===== config.mk =====
export PLATFORM = asap7
export DESIGN_NAME = icache_miss_ctrl
export DESIGN_NICKNAME = d
export VERILOG_FILES = /design/src/rtl/icache_miss_ctrl.sv
export SDC_FILE = /design/constraint.sdc
export NUM_CORES = 1
export LEC_CHECK = 0
export BUFFER_PORTS_ARGS = -buffer_cell BUFx2_ASAP7_75t_R
export CAP_MARGIN = 10
export CORE_MARGIN = 1
export CORE_UTILIZATION = 50
export CORNER = WC
export DETAILED_ROUTE_END_ITERATION = 7
export HOLD_SLACK_MARGIN = 2.0
export PLACE_DENSITY = 0.75
export SYNTH_ARGS = -nofsm -noshare
export SYNTH_HDL_FRONTEND = slang
export SYNTH_SLANG_ARGS = --single-unit
export TNS_END_PERCENT = 1

===== constraint.sdc =====
# times in ps, capacitances in fF
create_clock -name clk -period 934 [get_ports clk]
set_input_delay 93.4 -clock clk [delete_from_list [all_inputs] [get_ports clk]]
set_output_delay 93.4 -clock clk [all_outputs]
set_load 10 [all_outputs]

===== src/rtl/icache_miss_ctrl.sv =====
// icache_miss_ctrl: I-cache line refill sequencer between fetch and memory.
// Ports: clk, rst (async active-low); icRE/icReadHit/icReadAddrIn/flush from
//   fetch; memReq* request and memResp* beat channel to the memory arbiter;
//   fillWE/fillAddr/fillData line write to the I-cache array; missBusy stall.
//   Optional missCount output when ICACHE_MISS_PERF_COUNTER_EN is defined.
module icache_miss_ctrl #(
    parameter int ADDR_WIDTH = 32,
    parameter int LINE_BYTES = 16,
    parameter int BEAT_WIDTH = 32
) (
    input  logic                    clk,
    input  logic                    rst,
    input  logic                    icRE,
    input  logic                    icReadHit,
    input  logic [ADDR_WIDTH-1:0]   icReadAddrIn,
    input  logic                    flush,
    output logic                    memReqValid,
    input  logic                    memReqReady,
    output logic [ADDR_WIDTH-1:0]   memReqAddr,
    input  logic                    memRespValid,
    input  logic [BEAT_WIDTH-1:0]   memRespData,
    output logic                    fillWE,
    output logic [ADDR_WIDTH-1:0]   fillAddr,
    output logic [LINE_BYTES*8-1:0] fillData,
    output logic                    missBusy
`ifdef ICACHE_MISS_PERF_COUNTER_EN
    ,
    output logic [31:0]             missCount
`endif
);

    localparam int BEATS = LINE_BYTES * 8 / BEAT_WIDTH;
    localparam int BW    = (BEATS > 1) ? $clog2(BEATS) : 1;

    localparam logic [ADDR_WIDTH-1:0] OFF_MASK  = ADDR_WIDTH'(LINE_BYTES - 1);
    localparam logic [BW-1:0]         LAST_BEAT = BW'(BEATS - 1);

    localparam logic [1:0] S_IDLE  = 2'd0;
    localparam logic [1:0] S_REQ   = 2'd1;
    localparam logic [1:0] S_WAIT  = 2'd2;
    localparam logic [1:0] S_WRITE = 2'd3;

    logic [1:0]                           r_state;
    logic [ADDR_WIDTH-1:0]                r_addr;
    logic [BW-1:0]                        r_beat;
    logic                                 r_abort;
    logic [BEATS-1:0][BEAT_WIDTH-1:0]     r_buf;

    logic w_miss;

    assign w_miss = icRE && !icReadHit && !flush;

    always_ff @(posedge clk or negedge rst) begin
        if (!rst) begin
            r_state <= S_IDLE;
            r_addr  <= '0;
            r_beat  <= '0;
            r_abort <= 1'b0;
            r_buf   <= '0;
        end else begin
            case (r_state)
                S_IDLE: begin
                    if (w_miss) begin
                        r_addr  <= icReadAddrIn & ~OFF_MASK;
                        r_state <= S_REQ;
                    end
                end
                S_REQ: begin
                    // A flush beats a same-cycle accept: nothing is issued.
                    if (flush) begin
                        r_state <= S_IDLE;
                    end else if (memReqReady) begin
                        r_beat  <= '0;
                        r_state <= S_WAIT;
                    end
                end
                S_WAIT: begin
                    // The request is already outstanding, so a flush only
                    // suppresses the final write; all beats are still drained.
                    if (flush) begin
                        r_abort <= 1'b1;
                    end
                    if (memRespValid) begin
                        r_buf[r_beat] <= memRespData;
                        if (r_beat == LAST_BEAT) begin
                            r_beat  <= '0;
                            r_state <= S_WRITE;
                        end else begin
                            r_beat <= r_beat + BW'(1);
                        end
                    end
                end
                S_WRITE: begin
                    r_abort <= 1'b0;
                    r_state <= S_IDLE;
                end
                default: begin
                    r_state <= S_IDLE;
                end
            endcase
        end
    end

    assign memReqValid = (r_state == S_REQ);
    assign memReqAddr  = r_addr;
    assign fillWE      = (r_state == S_WRITE) && !r_abort;
    assign fillAddr    = r_addr;
    assign fillData    = r_buf;
    assign missBusy    = (r_state != S_IDLE);

`ifdef ICACHE_MISS_PERF_COUNTER_EN
    logic [31:0] r_missCount;

    always_ff @(posedge clk or negedge rst) begin
        if (!rst) begin
            r_missCount <= '0;
        end else if (fillWE) begin
            r_missCount <= r_missCount + 32'd1;
        end
    end

    assign missCount = r_missCount;
`endif

`ifndef SYNTHESIS
    a_no_resp_in_idle: assert property (
        @(posedge clk) disable iff (!rst)
        !((r_state == S_IDLE) && memRespValid)
    ) else $error("memory response beat while idle");
`endif

endmodule


==> results of run 1 <==
## layout by cell type (no fill, tap or decap), drive strengths merged, types with 2 or more instances in the layout
cell,Yosys,layout
AND2,3,3
AND3,4,4
AND4,62,62
AO21,93,93
AOI21,33,33
BUF,103,310
DFFASRHQN,161,161
INV,163,173
NAND2,2,2
NOR2,3,3
OA21,65,65
OR3,2,2
OR4,33,33
OR5,32,32
TIEHI,1,161
TIELO,1,8
## state kept, by name (all words and copies together), names as in the netlist
signal,cells
r_state,2
r_beat,2
fillAddr,28
r_abort,1
fillData,128
## through the flow
step                utilization, %  hold slack (ps)  cells  setup WS, ps  instance area, sq um
finish                        63.3             7.96   1262           222                   140
global route                  63.3             1.57   1262           203                   140
CTS                           62.4             2.18   1235           229                   138
detailed placement            60.1              104   1202           315                   133
global placement              60.1              102   1202           325                   133
floorplan                        -             65.2    934           539                   119
## critical path, cell delays in order, from the launching register on
cell and delay (ps):
DFFASRHQNx1 193, BUFx2 122, AND2x4 82, INVx1 24, BUFx2 58
## routing by layer
| metal | part of all wire [%] | vias up | global-route usage [%] |
|---|---|---|---|
| M1 | - | 3110 | - |
| M4 | 15 | 144 | 5.22 |
| M3 | 47 | 785 | 22.5 |
| M7 | 0 | - | 0 |
| M5 | 4.1 | 0 | 2.93 |
| M2 | 34 | 4674 | 26.5 |
| M6 | 0 | 0 | 0 |
## power by group
part	switching, uW	internal, uW
clock	63.3	69.1
sequential	37.6	254
combinational	481	163
## worst max path at each step
stage	cells after the start	slack [ps]	end	startpoint
CTS	4	229	missBusy	r_state[1]
global placement	3	325	fillData[60]	r_state[1]
finish	4	222	missBusy	r_state[1]
detailed placement	3	315	fillData[36]	r_state[1]
global route	4	203	missBusy	r_state[1]
floorplan	4	539	fillWE	r_state[1]
## timing repair
| item | CTS | global route |
|---|---|---|
| endpoints found under the hold margin | 4 | 27 |
| setup endpoints to repair | 0 | 0 |
| hold buffers | 1 | 27 |
## area by class of cell
cell class,count,area (sq um),share of cell area [%]
Sequential cell,161,61.0,43.6
Multi-Input combinational cell,338,35.2,25.1
Timing Repair Buffer,289,21.2,15.1
Tie cell,169,7.39,5.28
Inverter,163,7.16,5.11
Clock buffer,21,3.76,2.68
Tap cell,110,3.21,2.29
Clock inverter,11,1.20,0.853
## logic make-up (layout without fill, tap and decap cells)
| kind of cell | count (synthesis) | after routing | synth area share, % |
|---|---|---|---|
| buf+inv | 266 | 484 | 14.0 |
| compound gates | 194 | 194 | 17.4 |
| flops | 161 | 161 | 54.5 |
| simple gates | 144 | 144 | 14.0 |
| other cells | 2 | 169 | 0.0781 |
==> impl_metrics.py, run 1 <==
metrics = {
    "timing": {
        "setup_violations": 0,
        "period_share_pct": 76.3,
        "skew_ps": 9.08,
        "tightest_slew_ps": 288,
        "period_minus_slack_ps": 712,
        "rsz0062_at_grt": "no",
        "hold_viol": 0,
        "clock.fmax_ghz": 1.40,
        "slew_headroom_pct": 9.98,
        "slew_viol_final": 0,
        "tns_ps": 0,
    },
    "synth": {
        "ys_top_cells_by_area": "DFFASRHQNx1 54%, INVx1 6.3%, OA21x2 5.9%",
        "syn-cell-area_sq_um": 112,
        "ys_async_sr_fraction_pct": 100,
        "synth_top_area_share_pct": 54.5,
        "postSynthCellCount": 767,
        "ys_seq_area_share_pct": 54.5,
        "synth_flop_cell": "DFFASRHQNx1",
        "ys_warn_count": 1,
        "synth_cell_types": 32,
        "yosysTopAreaCell": "DFFASRHQNx1",
        "synth-seq-cells": 161,
        "avgSynthCellArea_sq_um": 0.146,
        "synth_most_common_cell": "INVx1",
        "ys_top_cells_by_count": "162 x INVx1, 161 x DFFASRHQNx1, 78 x BUFx2",
    },
    "power": {
        "power.leakage_uw": 1.28,
        "vdd_drop_max_uv": 2870,
        "power_density_nw_per_um2": 7630,
        "power.total_uw": 1070,
    },
    "cts": {
        "root_buffer": "BUFx4",
        "cts_setup_buffers": 0,
        "clk_path_buf_depth": 2,
        "cts_tree": "done",
        "clk_pin_slew_ps": 25,
        "htree_num_levels": 4,
        "cts_buffers": 17,
        "cts_resized": 0,
        "clock-sinks": 161,
        "clock_latency_ps": 125,
    },
    "routing": {
        "via_per_inst": 6.90,
        "ant_nets": 0,
        "m2_length_um": 944,
        "drc": 0,
        "dr_total_vias": 8713,
        "drt_iter0_drc": 198,
        "wl_m3_um": 1320,
        "wl_per_cell_um": 2.21,
        "dr.pass1.iters": 4,
        "wl_m4_um": 412,
        "routed_wirelength_um": 2790,
    },
    "worst_setup_path": {
        "crit_path_max_fanout": 31,
        "rr_endpoint": "fillData[36]",
        "cp.arrival_ps": 619,
        "worstPathRequired_ps": 841,
        "startpoint_type": "register",
        "reg2reg_slack_ps": 300,
        "crit_type": "reg2out",
        "r2r_cells": 3,
        "r2r_start": "r_state[1]",
        "cp-end-kind": "output pin",
    },
    "global_route": {
        "grt_pass1_vias": 7936,
        "grt_usage_pct": 11.6,
        "grt_overflow": 0,
        "grt_max_degree": 96,
        "grt_pass1_wl_um": 4200,
    },
    "floorplan": {
        "dieArea_sq_um": 288,
        "rows": 55,
        "io_pins": 266,
        "start_util_pct": 50.6,
        "dieHeight_um": 17.0,
        "core_area_sq_um": 221,
        "chipWidth_um": 17.0,
    },
    "cells_and_area": {
        "antenna-diode-count": 0,
        "drive_above_1_share_pct": 37.3,
        "syn2layout_area_growth_pct": 25.1,
        "finalNetCount": 1210,
        "fill_cells": 1163,
    },
    "placed_design": {
        "port-buffer-count": 253,
        "gp_congestion": 0.557,
        "hpwl_um": 1870,
    },
    "min_path": {
        "whs_path_depth": 2,
        "hold_class": "in2reg",
        "holdPathEnd": "fillData[73]",
        "hold_start": "memRespData[9]",
    },
    "outcome": {
        "status": "finished clean",
    },
    "flow_run": {
        "max-cap-violations": 0,
    },
}
Note: power is estimated with default switching activity, not from simulation.
==> inputs of run 2 (changes only) <==
Settings changed: CORE_UTILIZATION 50 to 48, PLACE_DENSITY 0.75 to 0.76.
Clock period 934 ps to 586 ps, I/O delays scaled along.
==> impl_metrics.py, run 2 (synthesis gave the netlist of run 1 again) <==
metrics = {
    "outcome": {
        "status": "finished clean",
    },
    "power": {
        "power_density_nw_per_um2": 11800,
        "vdd_drop_max_uv": 4580,
        "power.leakage_uw": 1.38,
        "power.total_uw": 1740,
    },
    "worst_setup_path": {
        "crit_type": "reg2out",
        "rr_endpoint": "fillData[37]",
        "reg2reg_slack_ps": 94,
        "cp-end-kind": "output pin",
        "r2r_start": "r_state[1]",
        "cp.arrival_ps": 474,
        "r2r_cells": 3,
        "startpoint_type": "register",
        "timing.critical_path.to": "fillWE",
        "startpoint": "r_state[1]",
        "crit_path_max_fanout": 15,
        "worstPathRequired_ps": 527,
    },
    "cts": {
        "cts_buffers": 17,
        "clk_pin_slew_ps": 26,
        "clock_latency_ps": 123,
        "cts_hold_buf": 95,
        "clk_path_buf_depth": 2,
        "cts_tree": "done",
        "root_buffer": "BUFx4",
        "clock-sinks": 161,
        "cts_setup_buffers": 0,
        "htree_num_levels": 4,
    },
    "cells_and_area": {
        "antenna-diode-count": 0,
        "final_cell_mix": "366 x BUFx2, 161 x INVx1, 161 x DFFASRHQNx1, 161 x TIEHIx1, 65 x OA21x2",
        "final_common_cell": "BUFx2",
        "syn2layout_area_growth_pct": 31.1,
        "finalNetCount": 1293,
        "largest_register_ffs": 128,
        "drive_above_1_share_pct": 41.5,
        "instances_no_fill": 1347,
        "seq_area_sq_um": 61.0,
        "multiInputGateArea_sq_um": 35.2,
        "fill_cells": 1153,
    },
    "floorplan": {
        "core_area_sq_um": 230,
        "dieArea_sq_um": 298,
        "dieHeight_um": 17.3,
        "start_util_pct": 48.6,
        "chipWidth_um": 17.3,
        "io_pins": 266,
        "rows": 56,
    },
    "routing": {
        "drc": 0,
        "drt_iter0_drc": 226,
        "wl_m3_um": 1410,
        "routed_wirelength_um": 2950,
        "dr.pass1.iters": 4,
        "dr_total_vias": 9285,
        "wl_m4_um": 447,
        "via_per_inst": 6.89,
        "ant_nets": 0,
        "wl_per_cell_um": 2.19,
        "m2_length_um": 963,
    },
    "timing": {
        "setup_violations": 0,
        "hold_viol": 0,
        "slew_viol_final": 0,
        "slew_headroom_pct": 20.5,
        "clock.fmax_ghz": 1.88,
        "period_share_pct": 90.9,
        "skew_ps": 7.67,
        "tightest_slew_ps": 255,
        "tns_ps": 0,
        "layout_setup_ws_ps": 53.4,
        "rsz0062_at_grt": "no",
        "period_minus_slack_ps": 533,
    },
    "placed_design": {
        "post-place-ws_ps": 108,
        "gp_congestion": 0.552,
        "hpwl_um": 1920,
        "port-buffer-count": 253,
        "placed_cells": 1212,
    },
    "min_path": {
        "whs_path_depth": 4,
        "hold_class": "in2reg",
    },
    "global_route": {
        "grt_usage_pct": 11.8,
        "grt_max_degree": 86,
        "grt_pass1_vias": 8488,
        "grt_overflow": 0,
        "grt_pass1_wl_um": 4530,
    },
    "flow_run": {
        "max-cap-violations": 0,
    },
}
-- run 2: changes by cell type in the layout (fill, tap and decap cells not counted), sizes merged --
cell,change
BUF,+85
CKINVDC,-1
INV,-1
-- run 2: metrics by stage --
step	utilization, %	instance area, sq um	hold WS (ps)
2_1_floorplan	-	119	30.4
3_3_place_gp	58.2	134	99.9
3_5_place_dp	58.2	134	101
4_1_cts	63.5	146	3.00
5_1_grt	63.8	147	2.25
6_report	63.8	147	7.16
-- run 2: routing by layer --
layer  track usage (%)  vias up
M7                   0        -
M6                   0        0
M5                3.46        2
M4                4.71      151
M3                23.3      902
M2                26.8     4954
M1                   -     3276
-- run 2: how the worst min path moves through the flow --
| stage | end | slack (ps) | from |
|---|---|---|---|
| after CTS | fillData[86] | 3 | memRespData[22] |
| after global placement | fillData[70] | 100 | rst |
| after floorplan | fillAddr[10] | 30 | rst |
| after global routing | fillAddr[12] | 2 | icReadAddrIn[12] |
| after detailed placement | fillData[70] | 101 | rst |
| final | fillAddr[19] | 7 | icReadAddrIn[19] |
-- run 2: worst max-delay path, stage by stage, from the launching register on --
cell and delay [ps]:
DFFASRHQNx1 150, INVx2 81, AND3x1 53, BUFx2 61
-- run 2: cell type report --
type                    instances  share of cell area [%]
tie cells                     169                    5.03
clock buffers                  23                    3.05
multi-input cells             338                    24.0
flip-flops and latches        161                    41.6
well taps                     112                    2.22
inverters                     163                    4.88
clock inverters                 9                   0.576
repair buffers                372                    18.7
-- run 2: report_power, final --
part	switching, uW	leakage, uW	total [uW]	internal (uW)
Clock	101	0.105	230	130
Combinational	781	0.917	1050	269
Sequential	50.7	0.359	455	404
Total	932	1.38	1740	803
==> inputs of run 3 (changes only) <==
Settings changed: RECOVER_POWER set to 50.
==> impl_metrics.py, run 3 (synthesis gave the netlist of run 1 again) <==
metrics = {
    "outcome": {
        "status": "finished with violations",
        "violations": "max-slew violations",
    },
    "worst_setup_path": {
        "reg2reg_slack_ps": 93,
        "crit_path_max_fanout": 15,
        "max_stage_delay_ps": 150,
        "cp-end-kind": "output pin",
        "crit_type": "reg2out",
        "worstPathRequired_ps": 527,
        "critical_path_buf_inv_count": 2,
        "cp_top_family": "flip-flops",
        "startpoint_type": "register",
        "cp.arrival_ps": 475,
        "crit_chain": "INVx2 > AND3x1 > BUFx2",
        "critPathSlowestCell": "DFFASRHQNx1",
    },
    "power": {
        "power_density_nw_per_um2": 11900,
        "vdd_drop_max_uv": 4580,
        "power.leakage_uw": 1.37,
    },
    "cells_and_area": {
        "antenna-diode-count": 0,
        "final_cell_mix": "370 x BUFx2, 161 x INVx1, 161 x DFFASRHQNx1, 161 x TIEHIx1, 65 x OA21x2",
        "largest_register_ffs": 128,
        "drive_above_1_share_pct": 41.5,
        "final_common_cell": "BUFx2",
        "syn2layout_area_growth_pct": 30.8,
        "final_area_sq_um": 147,
        "finalNetCount": 1293,
    },
    "floorplan": {
        "rows": 56,
        "core_area_sq_um": 230,
        "dieHeight_um": 17.3,
        "dieArea_sq_um": 298,
        "chipWidth_um": 17.3,
        "io_pins": 266,
        "start_util_pct": 48.6,
    },
    "global_route": {
        "grt_max_degree": 86,
        "grt_pass1_vias": 8488,
        "grt_usage_pct": 11.8,
        "grt_overflow": 0,
        "grt_pass1_wl_um": 4530,
    },
    "timing": {
        "slew_headroom_pct": -79.2,
        "setup_violations": 0,
        "rsz0062_at_grt": "no",
        "period_minus_slack_ps": 533,
        "clock.fmax_ghz": 1.87,
        "hold_viol": 0,
        "slew_viol_final": 86,
        "tightest_slew_ps": 573,
        "tns_ps": 0,
        "skew_ps": 7.54,
        "period_share_pct": 91.0,
    },
    "placed_design": {
        "hpwl_um": 1920,
        "gp_congestion": 0.552,
        "placed_cell_area_sq_um": 134,
        "port-buffer-count": 253,
    },
    "routing": {
        "ant_nets": 0,
        "dr.pass1.iters": 4,
        "routed_wirelength_um": 2950,
        "drc": 0,
        "via_per_inst": 6.89,
        "dr_total_vias": 9286,
        "wl_per_cell_um": 2.19,
        "drt_iter0_drc": 232,
    },
    "cts": {
        "htree_num_levels": 4,
        "clock_latency_ps": 123,
        "clk_path_buf_depth": 2,
        "cts_hold_buf": 95,
        "cts_setup_buffers": 0,
        "cts_buffers": 17,
        "cts_tree": "done",
        "clk_pin_slew_ps": 26,
        "clock-sinks": 161,
        "root_buffer": "BUFx4",
    },
    "flow_run": {
        "max-cap-violations": 0,
    },
    "min_path": {
        "hold_class": "in2reg",
    },
}
## run 3: cell count changes in the layout (fill, tap and decap cells not counted)
cell    previous run  this run
BUFx8              5         4
BUFx6f             2         0
BUFx2            366       370
BUFx5              3         2
## run 3: worst register-to-register path, stage by stage (launching register included)
cell and delay [ps]:
DFFASRHQNx1 150, INVx2 84, AND5x2 156, OA21x2 70
## run 3: per-stage QoR
step	instances	total power [uW]	worst slack, ps	utilization, %	hold WS, ps
5_1_grt	1347	1780	39.4	63.6	2.25
3_3_place_gp	1212	1490	110	58.2	99.9
2_1_floorplan	934	1330	225	-	30.4
4_1_cts	1339	1740	56.9	63.5	3.00
3_5_place_dp	1212	1500	108	58.2	101
6_report	1347	1740	52.5	63.6	7.10
## run 3: power by group
part           switching (uW)  internal, uW  total [uW]
clock network             101           130         231
registers                50.7           405         456
logic                     781           269        1050
## run 3: worst paths after layout
check,startpoint,cells past startpoint,end
worst max register to register,r_state[1],3,fillData[37]
min in group asynchronous,rst,4,fillAddr[19]
worst min register to register,fillData[1],2,fillData[1]
worst max-delay path,r_state[1],3,fillWE
worst min-delay path,icReadAddrIn[19],4,fillAddr[19]
max in group asynchronous,rst,4,fillData[75]
## run 3: area by class of cell
type,count,area [sq um]
Inverter,163,7.16
Timing Repair Buffer,372,27.2
Tap cell,112,3.27
Multi-Input combinational cell,338,35.2
Clock buffer,23,4.48
Fill cell,1159,83.7
Clock inverter,9,0.846
Sequential cell,161,61.0
Tie cell,169,7.39
## run 3: metal layers
layer / routed length (um) / GRT usage, %
M7: 0 / 0
M6: 0 / 0
M5: 122 / 3.46
M4: 448 / 4.71
M3: 1420 / 23.3
M2: 956 / 26.8
